### config.mk
export PLATFORM = ihp-sg13g2
export DESIGN_NAME = stage_sequencer_flat
export DESIGN_NICKNAME = d
export VERILOG_FILES = /design/src/rtl/stage_sequencer_if.sv /design/src/rtl/stage_sequencer.sv /design/src/flat_wrapper.sv
export SDC_FILE = /design/constraint.sdc
export NUM_CORES = 1
export LEC_CHECK = 0
export ABC_CLOCK_PERIOD_IN_PS = 4200
export BUFFER_PORTS_ARGS = -buffer_cell sg13g2_buf_2
export CAP_MARGIN = 20
export CORE_MARGIN = 18
export CORE_UTILIZATION = 45
export DETAILED_ROUTE_END_ITERATION = 6
export PLACE_DENSITY_LB_ADDON = 0.12
export SYNTH_ARGS = -nofsm -noshare
export SYNTH_HDL_FRONTEND = slang
export SYNTH_SLANG_ARGS = --single-unit
### constraint.sdc
create_clock -name clk -period 4.2 [get_ports clk]
set_clock_uncertainty 0.15 [all_clocks]
set_input_delay 0.21 -clock clk [delete_from_list [all_inputs] [get_ports clk]]
set_output_delay 0.21 -clock clk [all_outputs]
set_load 0.02 [all_outputs]
### src/rtl/stage_sequencer_if.sv
// Control/status bundle between the stage sequencer and the units it drives.
// The master modport is the sequencer itself; the slave side supplies run/step/ack.
interface stage_sequencer_if #(
    parameter int unsigned NUM_STAGES = 5,
    parameter int unsigned STAGE_W    = 3,
    parameter int unsigned CNT_W      = 32
);
    logic                  run;
    logic                  step;
    logic                  stall;
    logic [NUM_STAGES-1:0] skip;
    logic                  bus_ack;
    logic                  err_clr;
    logic [STAGE_W-1:0]    stage;
    logic [NUM_STAGES-1:0] stage_onehot;
    logic                  bus_req;
    logic                  stage_done;
    logic                  instr_done;
    logic                  halted;
    logic                  bus_err;
    logic [CNT_W-1:0]      retire_cnt;

    modport master (
        input  run, step, stall, skip, bus_ack, err_clr,
        output stage, stage_onehot, bus_req, stage_done, instr_done, halted, bus_err,
               retire_cnt
    );

    modport slave (
        output run, step, stall, skip, bus_ack, err_clr,
        input  stage, stage_onehot, bus_req, stage_done, instr_done, halted, bus_err,
               retire_cnt
    );
endinterface

### src/rtl/stage_sequencer.sv
// Multi-cycle stage sequencer: steps through NUM_STAGES stages with per-instruction skipping,
// req/ack memory stages with timeout, run/halt/single-step and a retired-instruction counter.
module stage_sequencer #(
    parameter int unsigned           NUM_STAGES     = 5,
    parameter int unsigned           STAGE_W        = 3,
    parameter logic [NUM_STAGES-1:0] MEM_STAGE_MASK = 5'b01001,
    parameter int unsigned           TIMEOUT        = 16,
    parameter int unsigned           CNT_W          = 32
) (
    input logic               clk,
    input logic               reset,
    stage_sequencer_if.master sif
);
    localparam int unsigned WAIT_W = (TIMEOUT > 1) ? $clog2(TIMEOUT) : 1;
    localparam logic [WAIT_W-1:0] WAIT_LAST = WAIT_W'((TIMEOUT > 0) ? TIMEOUT - 1 : 0);

    typedef enum logic [1:0] {StHalt, StRun, StError} state_e;

    state_e             state_q, state_d;
    logic [STAGE_W-1:0] stage_q, stage_d;
    logic [WAIT_W-1:0]  wait_q, wait_d;
    logic [CNT_W-1:0]   retire_q, retire_d;
    logic               step_q, step_d;

    logic               is_mem;
    logic               complete;
    logic               stage_done;
    logic               instr_done;
    logic               nxt_found;
    logic [STAGE_W-1:0] nxt_stage;

    assign is_mem = MEM_STAGE_MASK[stage_q];

    // Lowest later stage not skipped; descending scan so the lowest match is written last.
    always_comb begin
        nxt_found = 1'b0;
        nxt_stage = '0;
        for (int t = NUM_STAGES - 1; t > 0; t--) begin
            if (t > int'(stage_q) && !sif.skip[t]) begin
                nxt_found = 1'b1;
                nxt_stage = STAGE_W'(t);
            end
        end
    end

    always_comb begin
        state_d    = state_q;
        stage_d    = stage_q;
        wait_d     = '0;
        retire_d   = retire_q;
        step_d     = step_q;
        complete   = 1'b0;
        stage_done = 1'b0;
        instr_done = 1'b0;
        unique case (state_q)
            StHalt: begin
                stage_d = '0;
                if (sif.run || sif.step) begin
                    state_d = StRun;
                    step_d  = sif.step && !sif.run;
                end
            end
            StRun: begin
                if (is_mem) begin
                    // Ack takes priority over a timeout landing in the same cycle.
                    if (sif.bus_ack) begin
                        complete = 1'b1;
                    end else if (TIMEOUT > 0 && wait_q == WAIT_LAST) begin
                        state_d = StError;
                    end else begin
                        wait_d = wait_q + 1'b1;
                    end
                end else begin
                    complete = !sif.stall;
                end
                if (complete) begin
                    stage_done = 1'b1;
                    if (nxt_found) begin
                        stage_d = nxt_stage;
                    end else begin
                        instr_done = 1'b1;
                        retire_d   = retire_q + 1'b1;
                        stage_d    = '0;
                        step_d     = 1'b0;
                        if (!(sif.run && !step_q)) begin
                            state_d = StHalt;
                        end
                    end
                end
            end
            StError: begin
                if (sif.err_clr) begin
                    state_d = StHalt;
                    stage_d = '0;
                end
            end
            default: begin
                state_d = StHalt;
                stage_d = '0;
            end
        endcase
    end

    always_ff @(posedge clk or negedge reset) begin
        if (!reset) begin
            state_q  <= StHalt;
            stage_q  <= '0;
            wait_q   <= '0;
            retire_q <= '0;
            step_q   <= 1'b0;
        end else begin
            state_q  <= state_d;
            stage_q  <= stage_d;
            wait_q   <= wait_d;
            retire_q <= retire_d;
            step_q   <= step_d;
        end
    end

    // Completion pulses follow ack/stall in the same cycle; bus_req depends on state only.
    assign sif.stage        = stage_q;
    assign sif.stage_onehot = (state_q == StRun) ? (NUM_STAGES'(1) << stage_q) : '0;
    assign sif.bus_req      = (state_q == StRun) && is_mem;
    assign sif.stage_done   = stage_done;
    assign sif.instr_done   = instr_done;
    assign sif.halted       = (state_q == StHalt);
    assign sif.bus_err      = (state_q == StError);
    assign sif.retire_cnt   = retire_q;
endmodule

### src/flat_wrapper.sv
// flat-port wrapper written by rule: the top's interface ports become plain ports
module stage_sequencer_flat 
#(
    parameter int unsigned           NUM_STAGES     = 5,
    parameter int unsigned           STAGE_W        = 3,
    parameter logic [NUM_STAGES-1:0] MEM_STAGE_MASK = 5'b01001,
    parameter int unsigned           TIMEOUT        = 16,
    parameter int unsigned           CNT_W          = 32
)
  (clk, reset, sif_run, sif_step, sif_stall, sif_skip, sif_bus_ack, sif_err_clr, sif_stage, sif_stage_onehot, sif_bus_req, sif_stage_done, sif_instr_done, sif_halted, sif_bus_err, sif_retire_cnt);
  stage_sequencer_if #(.NUM_STAGES(NUM_STAGES), .STAGE_W(STAGE_W), .CNT_W(CNT_W)) sif_i ();
  input logic clk;
  input logic reset;
  input wire logic [$bits(sif_i.run)-1:0] sif_run;
  input wire logic [$bits(sif_i.step)-1:0] sif_step;
  input wire logic [$bits(sif_i.stall)-1:0] sif_stall;
  input wire logic [$bits(sif_i.skip)-1:0] sif_skip;
  input wire logic [$bits(sif_i.bus_ack)-1:0] sif_bus_ack;
  input wire logic [$bits(sif_i.err_clr)-1:0] sif_err_clr;
  output wire logic [$bits(sif_i.stage)-1:0] sif_stage;
  output wire logic [$bits(sif_i.stage_onehot)-1:0] sif_stage_onehot;
  output wire logic [$bits(sif_i.bus_req)-1:0] sif_bus_req;
  output wire logic [$bits(sif_i.stage_done)-1:0] sif_stage_done;
  output wire logic [$bits(sif_i.instr_done)-1:0] sif_instr_done;
  output wire logic [$bits(sif_i.halted)-1:0] sif_halted;
  output wire logic [$bits(sif_i.bus_err)-1:0] sif_bus_err;
  output wire logic [$bits(sif_i.retire_cnt)-1:0] sif_retire_cnt;
  assign sif_i.run = sif_run;
  assign sif_i.step = sif_step;
  assign sif_i.stall = sif_stall;
  assign sif_i.skip = sif_skip;
  assign sif_i.bus_ack = sif_bus_ack;
  assign sif_i.err_clr = sif_err_clr;
  assign sif_stage = sif_i.stage;
  assign sif_stage_onehot = sif_i.stage_onehot;
  assign sif_bus_req = sif_i.bus_req;
  assign sif_stage_done = sif_i.stage_done;
  assign sif_instr_done = sif_i.instr_done;
  assign sif_halted = sif_i.halted;
  assign sif_bus_err = sif_i.bus_err;
  assign sif_retire_cnt = sif_i.retire_cnt;
  stage_sequencer #(.NUM_STAGES(NUM_STAGES), .STAGE_W(STAGE_W), .MEM_STAGE_MASK(MEM_STAGE_MASK), .TIMEOUT(TIMEOUT), .CNT_W(CNT_W)) u_core (.clk(clk), .reset(reset), .sif(sif_i));
endmodule
==> results.rst, run 1 <==
.. list-table::
   :header-rows: 1

   * - Metric
     - Value
   * - Status
     - finished, final reports clean
   * - Port Buf Inserts
     - 55
   * - Total routing usage reported by global routing
     - about 5.7%
   * - Average cell area after synthesis
     - about 18 sq um
   * - Crit. End Element
     - register
   * - Final setup vio count
     - 0
   * - Most used flip-flop cell after synthesis
     - sg13g2_dfrbpq_1
   * - Number of cells upsized or downsized after cts
     - 0
   * - Power Dens Cells
     - about 250 nW/um^2
   * - Wire length of the first global-routing pass
     - between 10000 and 15000 microns
   * - Worst r2r src
     - u_core.sif.stage[0]$_DFFE_PN0P_
   * - Psw
     - 0.312 mW
   * - Largest area contributor in the synthesized netlist
     - sg13g2_dfrbpq_1
   * - Detailed placement HPWL
     - between 5000 and 6000 microns
   * - Final GP Congestion
     - ~0.50
   * - Final Max Slew Viols
     - 0
   * - Most common cell after layout, fill and taps aside
     - sg13g2_buf_2
   * - Post-cts hold buffer count
     - 0
   * - Starting utilization of the core area
     - between 40% and 50%
   * - Pin slew with the least headroom to its limit
     - 379 ps
   * - CTS tree
     - built
   * - RR Endpoint
     - u_core.sif.retire_cnt[30]$_DFFE_PN0P_
   * - Timing-limited maximum frequency
     - between 0.5 and 0.6 GHz
   * - Critical Path AT
     - between 1500 and 2000 ps
   * - Warnings from Yosys
     - 1
   * - Count of max-cap constraint violations
     - 0
   * - Vias in the first global route
     - approximately 1800
   * - Flops & latches, synth
     - 42
   * - Count of standard-cell rows
     - 24
   * - Average detailed-routed wire length per instance
     - 22.9 microns
   * - Drt initial violations
     - between 80 and 90
   * - Post-detailed-route count of antenna-violating nets
     - 0
   * - Worst-path maximum fanout
     - 8
   * - Buffer levels on the longest clock path
     - 2
   * - Count of inserted antenna diode cells
     - 0
   * - Max VDD drop
     - about 3500 uV
   * - Unrepaired setup endpoints after global routing
     - no
   * - Register area share after synthesis
     - 52.5%
   * - Hold Vio Cnt, Final
     - 0
   * - Vias/cell
     - 5.72
   * - Depth of the worst register-to-register path
     - 7
   * - Clock buffer count from CTS
     - 9
   * - Element type at the critical path start
     - register
   * - Total overflow reported by the global router
     - 0
   * - Clock transition at path regs
     - 50 ps
   * - Synth top area share
     - a little over half
   * - Root buffer cell
     - sg13g2_buf_4
   * - Syn Std Cell Area
     - 3920 sq um
   * - WS Path Type
     - reg -> reg
   * - Register share of total power
     - ~58%
   * - Area contributors post-synth
     - sg13g2_dfrbpq_1 53%, sg13g2_xor2_1 7.8%, sg13g2_xnor2_1 5.6%
   * - Worst reg-to-reg setup slack
     - 2270 ps
   * - Area of the die
     - roughly 17000 sq um
   * - Setup repair bufs after CTS
     - 0
   * - H-tree depth reported by CTS
     - 3
   * - Placed cells
     - ~280
   * - Insertion delay to the later sink of the worst-skew pair
     - ~220 ps
   * - Total routed wirelength
     - approximately 6700 microns
   * - Length of the first detailed-routing pass in iterations
     - 4
   * - Number of instances in the synthesized netlist
     - roughly 210
   * - Detailed-route DRC error count
     - 0
   * - Pins over their fanout limit
     - 0
   * - Fill count
     - 480
   * - Ports
     - 57
   * - Core area
     - around 8400 sq um
   * - Area grow syn2layout
     - 16.4%
   * - Switching part of the total
     - about 28%
   * - Clk sink count
     - 42
   * - Number of nets in the finished design
     - approximately 300
   * - Taps Inserted
     - 0
   * - Fraction of layout instances using a drive strength above 1
     - 23.7%
   * - Number of distinct library cell variants in the gate-level netlist after synthesis
     - 29
   * - Die Wd
     - between 100 and 150 microns
   * - Hold WC Path Type
     - in -> async
   * - Number of antenna violations at the first check in global routing
     - 0
   * - Synthesized netlist net count
     - approximately 230
   * - Total via count in the routed design
     - ~1700
   * - Height of the chip
     - between 100 and 150 microns
   * - Largest net degree at the start of global routing
     - 9
   * - P_leak
     - ~260 nW
   * - Internal Power
     - a little over 0.8 mW
   * - Max_slew headroom
     - a little over four fifths
   * - Final sum of negative setup slack
     - 0 ps
   * - Min Tclk post-route
     - about 1900 ps
   * - Power share of the clock group
     - around 15%
   * - Final Instance Count excl. Fillers
     - between 200 and 300
   * - Required time of the worst setup path
     - 4150 ps
   * - Ratio of final minimum period to clock period
     - 46.0%
   * - Most frequent cells in the layout
     - 55 x sg13g2_buf_2, 42 x sg13g2_dfrbpq_1, 21 x sg13g2_xor2_1
   * - Combinational cell fraction of total power
     - 27.3%
[power groups by stage]
| stage | logic (mW) | clock network (mW) | registers [mW] |
|---|---|---|---|
| 3_5_place_dp | 0.312 | 0 | 0.660 |
| 3_3_place_gp | 0.314 | 0 | 0.660 |
| 6_report | 0.309 | 0.171 | 0.652 |
| 2_1_floorplan | 0.203 | 0 | 0.670 |
| 4_1_cts | 0.314 | 0.178 | 0.653 |
| 5_1_grt | 0.341 | 0.193 | 0.660 |
[cells by family (layout without fill, tap and decap cells)]
group / count (synthesis) / count (layout) / synth area share, %
buffers and inverters: 23 / 100 / 5.56
and+or+nand+nor: 96 / 96 / 23.8
DFF: 42 / 42 / 52.5
xor gates and xnor gates: 36 / 36 / 13.3
muxes: 2 / 2 / 0.926
AOI/OAI and AO/OA: 15 / 15 / 3.84
[cell type report]
cell class              instances  area [sq um]  area share, %
clock inverters                 6          32.7          0.717
repair buffers                 70           608           13.3
multi-input cells             149          1640           36.0
flip-flops and latches         42          2060           45.1
inverters                      15          87.1           1.91
clock buffers                   9           131           2.87
[state kept, by name, summed over array words and instances (netlist names)]
register / cells
u_core.step_q: 1
u_core.state_q: 2
u_core.wait_q: 4
u_core.sif.stage: 3
u_core.sif.retire_cnt: 32
[critical path, stage by stage, from the launching register on]
cell	delay [ps]
sg13g2_dfrbpq_1	220
sg13g2_buf_1	140
sg13g2_o21ai_1	140
sg13g2_a22oi_1	200
sg13g2_nand4_1	340
sg13g2_buf_1	240
sg13g2_nor4_1	240
sg13g2_xor2_1	140
[cell usage after synthesis, types with 2 or more instances]
library cell,n
sg13g2_or3_1,2
sg13g2_dfrbpq_1,42
sg13g2_buf_4,3
sg13g2_nor3_1,17
sg13g2_inv_1,14
sg13g2_a22oi_1,3
sg13g2_nand4_1,8
sg13g2_xor2_1,21
sg13g2_buf_8,3
sg13g2_xnor2_1,15
sg13g2_nor2b_1,2
sg13g2_nor4_1,7
sg13g2_mux2_1,2
sg13g2_and4_1,3
sg13g2_o21ai_1,7
sg13g2_nand3_1,16
sg13g2_and3_1,5
sg13g2_nor2_1,18
sg13g2_a21oi_1,3
sg13g2_nor4_2,3
sg13g2_nand2_1,10
sg13g2_or2_1,3
[metrics by stage]
| stage | cell area, sq um | power, mW | util (%) | setup WS (ps) | hold slack, ps |
|---|---|---|---|---|---|
| detailed placement | 4390 | 0.972 | 52.3 | 2280 | 121 |
| finish | 4560 | 1.13 | 54.2 | 2270 | 33.4 |
| floorplan | 3920 | 0.873 | - | 2710 | 118 |
| global placement | 4390 | 0.974 | 52.3 | 2290 | 117 |
| global route | 4560 | 1.19 | 54.2 | 2080 | 14.8 |
| CTS | 4560 | 1.14 | 54.2 | 2250 | 27.7 |
[layer usage]
layer   share of wire [%]  global-route usage (%)  wire length (microns)
Metal5                  0                       0                      0
Metal4                1.2                   0.144                     80
Metal3                 42                    9.03                   2780
Metal2                 57                    14.5                   3790
[worst max path at each step]
stage | startpoint | end | slack [ps] | depth (start not counted)
after floorplan | u_core.sif.stage[0]$_DFFE_PN0P_ | u_core.sif.retire_cnt[3]$_DFFE_PN0P_ | 2710 | 7
after global placement | u_core.sif.stage[0]$_DFFE_PN0P_ | u_core.sif.retire_cnt[30]$_DFFE_PN0P_ | 2290 | 7
after detailed placement | u_core.sif.stage[0]$_DFFE_PN0P_ | u_core.sif.retire_cnt[30]$_DFFE_PN0P_ | 2280 | 7
after CTS | u_core.sif.stage[0]$_DFFE_PN0P_ | u_core.sif.retire_cnt[30]$_DFFE_PN0P_ | 2250 | 7
after global routing | u_core.sif.stage[0]$_DFFE_PN0P_ | u_core.sif.retire_cnt[30]$_DFFE_PN0P_ | 2080 | 7
final | u_core.sif.stage[0]$_DFFE_PN0P_ | u_core.sif.retire_cnt[30]$_DFFE_PN0P_ | 2270 | 7
Note: power is estimated with default switching activity, not from simulation.
==> run 2: changes to the inputs <==
ABC_CLOCK_PERIOD_IN_PS = 1600   (was 4200)
clock period = 1.6 ns   (was 4.2 ns; I/O delays follow)
==> run 2 against run 1 <==
Effect of this change:
- global-route usage up 0.16 points
- via count up 6.7%
- worst setup slack worse by 2200 ps
- combinational power rose to 3.1 times the previous value
- register-to-register slack worse by 2200 ps
- first-iteration DRC count up 19%
- sequential power rose to 2.6 times the previous value
- core utilization up 5.0 points
- sequential share of layout area down 3.7 points
- fmax up 29%
- die area unchanged
- largest cell class unchanged
- highest routed layer unchanged
==> results.rst, run 2 (synthesis gave the netlist of run 1 again) <==
.. list-table::
   :header-rows: 1

   * - Metric
     - Value
   * - Status
     - finished, final reports clean
   * - Port Buf Inserts
     - 55 (unchanged)
   * - Total routing usage reported by global routing
     - 5.90% (+0.16 points)
   * - Final Max Slew Viols
     - 0 (unchanged)
   * - Number of nets in the finished design
     - 328 (+9.7%)
   * - Vias in the first global route
     - 1874 (+6.2%)
   * - Final setup vio count
     - 0 (unchanged)
   * - Root buffer cell
     - sg13g2_buf_4
   * - Buffer levels on the longest clock path
     - 2 (unchanged)
   * - Internal Power
     - 2.23 mW (+170%)
   * - Count of inserted antenna diode cells
     - 0 (unchanged)
   * - P_leak
     - 239 nW (-8.1%)
   * - Core area
     - 8400 sq um (unchanged)
   * - Switching part of the total
     - 27.9% (+0.34 points)
   * - Average detailed-routed wire length per instance
     - 22.1 microns (-3.2%)
   * - H-tree depth reported by CTS
     - 3 (unchanged)
   * - Combinational cell fraction of total power
     - 30.9% (+3.6 points)
   * - Detailed-route DRC error count
     - 0 (unchanged)
   * - Cell Area, Placed
     - 4560 sq um (+3.8%)
   * - Height of the chip
     - 129 microns (unchanged)
   * - Count of max-cap constraint violations
     - 0 (unchanged)
   * - Min Tclk post-route
     - 1500 ps (-435 ps)
   * - Required time of the worst setup path
     - 1550 ps (-2600 ps)
   * - Wire length of the first global-routing pass
     - 11100 microns (+3.7%)
   * - Worst-path maximum fanout
     - 8 (unchanged)
   * - Length of the first detailed-routing pass in iterations
     - 4 (unchanged)
   * - Most frequent cells in the layout
     - 58 x sg13g2_buf_2, 40 x sg13g2_dfrbpq_1, 32 x sg13g2_buf_1
   * - Power share of the clock group
     - 14.6% (-0.5 points)
   * - Clock transition at path regs
     - 40 ps (about the same)
   * - Drt initial violations
     - 105 (+19%)
   * - Vias/cell
     - 5.55 (-2.9%)
   * - Pins over their fanout limit
     - 0 (unchanged)
   * - Pin slew with the least headroom to its limit
     - 260 ps (-118 ps)
   * - Die Wd
     - 129 microns (unchanged)
   * - Clk sink count
     - 42 (unchanged)
   * - Critical Path AT
     - 1450 ps (-430 ps)
   * - Max_slew headroom
     - 89.6% (+4.7 points)
   * - Total via count in the routed design
     - 1777 (+6.7%)
   * - Psw
     - 0.862 mW (+180%)
   * - Count of standard-cell rows
     - 24 (unchanged)
   * - CTS tree
     - built
   * - Number of flip-flops in the largest register
     - 32 (unchanged)
   * - Final-layout worst hold slack
     - 18.0 ps (-15.4 ps)
   * - Taps Inserted
     - 0 (unchanged)
   * - Total overflow reported by the global router
     - 0 (unchanged)
   * - Crit. End Element
     - register
   * - Ports
     - 57 (unchanged)
   * - Starting utilization of the core area
     - 46.6% (unchanged)
   * - Detailed placement HPWL
     - 5450 microns (+4.8%)
   * - Area grow syn2layout
     - 27.1%
   * - Post-layout util
     - 59.2% (+5.0 points)
   * - Clock buffer count from CTS
     - 9 (unchanged)
   * - WS Path Type
     - reg -> reg
   * - Total routed wirelength
     - 7080 microns (+6.4%)
   * - Largest net degree at the start of global routing
     - 9 (unchanged)
   * - Max VDD drop
     - 4970 uV (+42%)
   * - Final GP Congestion
     - 0.505 (+1.5%)
   * - Power Dens Cells
     - 621 nW/um^2 (+150%)
   * - Insertion delay to the later sink of the worst-skew pair
     - 220 ps (about the same)
   * - Element type at the critical path start
     - register
   * - Timing-limited maximum frequency
     - 0.669 GHz (+29%)
   * - Post-detailed-route count of antenna-violating nets
     - 0 (unchanged)
   * - Register share of total power
     - 54.5% (-3.1 points)
   * - Number of antenna violations at the first check in global routing
     - 0 (unchanged)
   * - Post-route cell area
     - 4980 sq um (+9.2%)
   * - Hold Vio Cnt, Final
     - 0 (unchanged)
   * - Fraction of layout instances using a drive strength above 1
     - 27.8% (+4.1 points)
   * - Power Total
     - 3.09 mW (+170%)
   * - Area of the die
     - 16700 sq um (unchanged)
   * - Ratio of final minimum period to clock period
     - 93.5% (+48 points)
   * - Unrepaired setup endpoints after global routing
     - yes
   * - Most common cell after layout, fill and taps aside
     - sg13g2_buf_2
   * - Hold WC Path Type
     - in -> reg
[run 2: metrics by stage]
step / setup TNS, ps / std cells / setup slack [ps]
after floorplan: 0 / 214 / 112
after global placement: 0 / 296 / 40.8
after detailed placement: 0 / 296 / 27.0
after CTS: 0 / 316 / 4.80
after global routing: -35.8 / 320 / -17.6
final: 0 / 320 / 105
[run 2: worst paths after layout]
check	from	to	slack, ps	cells past startpoint
worst min register to register	u_core.sif.retire_cnt[31]$_DFFE_PN0P_	u_core.sif.retire_cnt[31]$_DFFE_PN0P_	130	1
max in group asynchronous	reset	u_core.sif.retire_cnt[31]$_DFFE_PN0P_	600	4
worst min-delay path	sif_skip[4]	u_core.sif.stage[2]$_DFFE_PN0P_	20	4
min in group asynchronous	reset	u_core.sif.retire_cnt[11]$_DFFE_PN0P_	270	2
worst max register to register	u_core.sif.retire_cnt[2]$_DFFE_PN0P_	u_core.sif.retire_cnt[25]$_DFFE_PN0P_	100	7
worst max-delay path	u_core.sif.retire_cnt[2]$_DFFE_PN0P_	u_core.sif.retire_cnt[25]$_DFFE_PN0P_	100	7
[run 2: worst max-delay path, stage by stage, from the launching register on]
cell,delay [ps]
sg13g2_dfrbpq_1,190
sg13g2_nand4_1,180
sg13g2_nor4_2,150
sg13g2_nand4_1,200
sg13g2_buf_8,150
sg13g2_buf_16,80
sg13g2_nor4_2,150
sg13g2_xor2_1,130
[run 2: area by class of cell]
class / instances / area, sq um
Clock buffer: 9 / 131
Clock inverter: 6 / 32.7
Fill cell: 455 / 3430
Inverter: 15 / 87.1
Multi-Input combinational cell: 149 / 1730
Sequential cell: 42 / 2060
Timing Repair Buffer: 99 / 938
[run 2: per-layer routing]
metal	track usage, %	routed length [microns]
Metal5	0	0
Metal4	0	109
Metal3	9.14	2840
Metal2	15.2	4130
[run 2: timing repair]
item,in CTS,in global routing
endpoints found under the setup margin,0,27
setup buffers,0,4
hold buffers,5,0
resized for setup,0,21
hold endpoints to repair,5,0
[run 2: power groups by stage]
| stage | sequential (mW) | clock (mW) | combinational (mW) |
|---|---|---|---|
| 4_1_cts | 1.68 | 0.466 | 0.932 |
| 2_1_floorplan | 1.76 | 0 | 0.533 |
| 3_5_place_dp | 1.70 | 0 | 0.921 |
| 3_3_place_gp | 1.70 | 0 | 0.916 |
| 5_1_grt | 1.69 | 0.501 | 1.06 |
| 6_report | 1.68 | 0.452 | 0.954 |
==> run 3: changes to the inputs <==
BUFFER_PORTS_ARGS = default   (was -buffer_cell sg13g2_buf_2)
CORE_ASPECT_RATIO = 0.5   (was default)
DONT_BUFFER_PORTS = 1   (was default)
SETUP_SLACK_MARGIN = 0.5   (was default)
==> run 3 against run 2 <==
Effect of this change:
- the flow now finishes with violations (max-fanout violations)
- largest cell class unchanged
- via count rose by 0.79%
- non-clock buffer count fell by 24
- highest routed layer is now Metal5
- sequential cell count did not move
- final cell count fell by 7.2%
- hold slack improved by 7.1 ps
- critical path type unchanged
- largest power group unchanged
==> results.rst, run 3 (synthesis gave the netlist of run 1 again) <==
.. list-table::
   :header-rows: 1

   * - Metric
     - Value
   * - Total via count in the routed design
     - 1791 (+0.79%)
   * - Worst-path maximum fanout
     - 7 (-1)
   * - Worst Setup SP
     - u_core.sif.stage[0]$_DFFE_PN0P_
   * - Register share of total power
     - 50.9% (-3.6 points)
   * - Routed wl Metal3
     - 3380 microns (+19%)
   * - Critical path endpoint
     - u_core.sif.stage[2]$_DFFE_PN0P_
   * - Vias/cell
     - 6.03 (+8.6%)
   * - Final setup vio count
     - 0 (unchanged)
   * - Power share of the clock group
     - 13.9% (-0.7 points)
   * - Ratio of final minimum period to clock period
     - 96.1% (+2.7 points)
   * - Total routed wirelength
     - 7620 microns (+7.7%)
   * - Area grow syn2layout
     - 28.3%
   * - Clk sink count
     - 42 (unchanged)
   * - Power Total
     - 3.37 mW (+9.1%)
   * - Count of standard-cell rows
     - 17 (-29%)
   * - P_leak
     - 247 nW (+3.6%)
   * - Starting utilization of the core area
     - 46.4% (-0.26 points)
   * - Height of the chip
     - 102 microns (-21%)
   * - Ports
     - 57 (unchanged)
   * - Final GP Congestion
     - 0.488 (-3.3%)
   * - Number of antenna violations at the first check in global routing
     - 0 (unchanged)
   * - Die Wd
     - 168 microns (+30%)
   * - Worst reg-to-reg setup slack
     - 60 ps (-40 ps)
   * - Timing-limited maximum frequency
     - 0.650 GHz (-2.8%)
   * - Insertion delay to the later sink of the worst-skew pair
     - 230 ps (about the same)
   * - Number of nets in the finished design
     - 304 (-7.3%)
   * - Fraction of layout instances using a drive strength above 1
     - 29.6% (+1.8 points)
   * - Final Max Slew Viols
     - 0 (unchanged)
   * - Switching part of the total
     - 28.6% (+0.70 points)
   * - CTS tree
     - built
   * - Sum of Metal4 wire segment lengths after detailed routing
     - 131 microns (+20%)
   * - Violated checks
     - max-fanout violations
   * - Final sum of negative setup slack
     - 0 ps (unchanged)
   * - Fill count
     - 430 (-5.5%)
   * - WS Path Type
     - reg -> reg
   * - Average detailed-routed wire length per instance
     - 25.7 microns (+16%)
   * - Number of flip-flops in the largest register
     - 32 (unchanged)
   * - Hold WC Path Type
     - in -> reg
   * - Hold Vio Cnt, Final
     - 0 (unchanged)
   * - RR Endpoint
     - u_core.sif.stage[2]$_DFFE_PN0P_
   * - Core area
     - 8450 sq um (+0.56%)
   * - Count of inserted antenna diode cells
     - 0 (unchanged)
   * - Most frequent cells in the layout
     - 45 x sg13g2_buf_1, 30 x sg13g2_dfrbpq_1, 21 x sg13g2_xor2_1
   * - Power Dens Cells
     - 671 nW/um^2 (+8.1%)
   * - Root buffer cell
     - sg13g2_buf_4
   * - Detailed placement HPWL
     - 5200 microns (-4.6%)
   * - Largest net degree at the start of global routing
     - 43 (+34)
   * - Clock transition at path regs
     - 50 ps (about the same)
   * - Clock buffer count from CTS
     - 9 (unchanged)
   * - Pin slew with the least headroom to its limit
     - 314 ps (+54.2 ps)
   * - Worst r2r src
     - u_core.sif.stage[0]$_DFFE_PN0P_
   * - Detailed-route DRC error count
     - 0 (unchanged)
   * - Critical Path AT
     - 1500 ps (+50 ps)
   * - Status
     - finished with violations
   * - Taps Inserted
     - 0 (unchanged)
   * - Pins over their fanout limit
     - 1 (+1)
   * - Highest metal layer with signal wires
     - Metal5
   * - Min Tclk post-route
     - 1540 ps (+42.5 ps)
   * - Post-detailed-route count of antenna-violating nets
     - 0 (unchanged)
   * - Vias in the first global route
     - 1830 (-2.3%)
   * - Total overflow reported by the global router
     - 0 (unchanged)
   * - Drt initial violations
     - 98 (-6.7%)
   * - Crit. End Element
     - register
   * - Unrepaired setup endpoints after global routing
     - yes
   * - Psw
     - 0.964 mW (+12%)
   * - Worst hold path startpoint
     - sif_skip[1]
   * - Internal Power
     - 2.41 mW (+8.1%)
   * - Most common cell after layout, fill and taps aside
     - sg13g2_buf_1
   * - Final-layout worst hold slack
     - 25.1 ps (+7.10 ps)
   * - Element type at the critical path start
     - register
   * - Max VDD drop
     - 16800 uV (+240%)
   * - Total routing usage reported by global routing
     - 6.12% (+0.22 points)
   * - Count of max-cap constraint violations
     - 0 (unchanged)
   * - Port Buf Inserts
     - 0 (-100%)
   * - Wire length of the first global-routing pass
     - 12000 microns (+7.9%)
   * - Depth of the worst register-to-register path
     - 9 (+2)
   * - H-tree depth reported by CTS
     - 3 (unchanged)
   * - Length of the first detailed-routing pass in iterations
     - 4 (unchanged)
   * - Buffer levels on the longest clock path
     - 2 (unchanged)
   * - Max_slew headroom
     - 87.5% (-2.2 points)
   * - Combinational cell fraction of total power
     - 35.1% (+4.2 points)
   * - Area of the die
     - 17100 sq um (+2.4%)
   * - Required time of the worst setup path
     - 1570 ps (+20 ps)
   * - Metal2 wire length
     - 4100 microns (-0.87%)
[run 3: cell count changes in the layout (fill, tap and decap cells not counted), sizes merged]
cell / previous run / this run
buf: 103 / 76
dlygate4sd3: 5 / 9
[run 3: routing by layer]
layer	GRT usage, %	up-vias
Metal5	0	-
Metal4	0	4
Metal2	14.6	822
Metal1	-	937
Metal3	10.4	28
[run 3: power groups by stage]
stage               logic (mW)  clock network (mW)  registers, mW
detailed placement       0.751                   0           1.73
floorplan                0.542                   0           1.78
global placement         0.743                   0           1.73
CTS                       1.06               0.492           1.72
global route              1.28               0.532           1.73
finish                    1.19               0.469           1.72
[run 3: worst min path at each step]
stage / endpoint / slack (ps) / cells after the start
global route: u_core.state_q[0]$_DFFE_PN0P_ / 20 / 4
detailed placement: u_core.sif.retire_cnt[23]$_DFFE_PN0P_ / 50 / 0
floorplan: u_core.sif.retire_cnt[10]$_DFFE_PN0P_ / 30 / 0
global placement: u_core.sif.retire_cnt[23]$_DFFE_PN0P_ / 40 / 0
finish: u_core.state_q[0]$_DFFE_PN0P_ / 30 / 4
CTS: u_core.sif.retire_cnt[23]$_DFFE_PN0P_ / -200 / 0
[run 3: cell type report]
type                    count  area (sq um)  area share [%]
clock buffers              10           138            2.74
clock inverters             6          32.7           0.650
inverters                  15          87.1            1.73
multi-input cells         149          1860            37.0
flip-flops and latches     42          2080            41.4
repair buffers             75           827            16.5
[run 3: timing repair]
action / CTS / global route
setup buffers: 19 / 8
pin swaps: 22 / 9
endpoints found under the hold margin: 48 / 43
endpoints found under the setup margin: 50 / 50
hold buffers: 8 / 2
resized for setup: 32 / 9
[run 3: through the flow]
stage | area, sq um | utilization (%) | setup WS (ps) | std cells
6_report | 5020 | 59.4 | 62.1 | 297
5_1_grt | 5020 | 59.4 | -7.50 | 297
4_1_cts | 4860 | 57.5 | 108 | 287
3_5_place_dp | 4240 | 50.2 | 39.5 | 244
3_3_place_gp | 4240 | 50.2 | 74.5 | 244
2_1_floorplan | 4140 | - | 170 | 214
[run 3: worst max-delay path: stages (launching register included)]
cell and delay [ps]:
sg13g2_dfrbpq_2 260, sg13g2_xor2_1 170, sg13g2_or3_1 150, sg13g2_buf_1 90
sg13g2_buf_2 90, sg13g2_buf_8 70, sg13g2_nand2_2 60, sg13g2_buf_4 90
sg13g2_a21oi_2 110, sg13g2_mux2_1 180
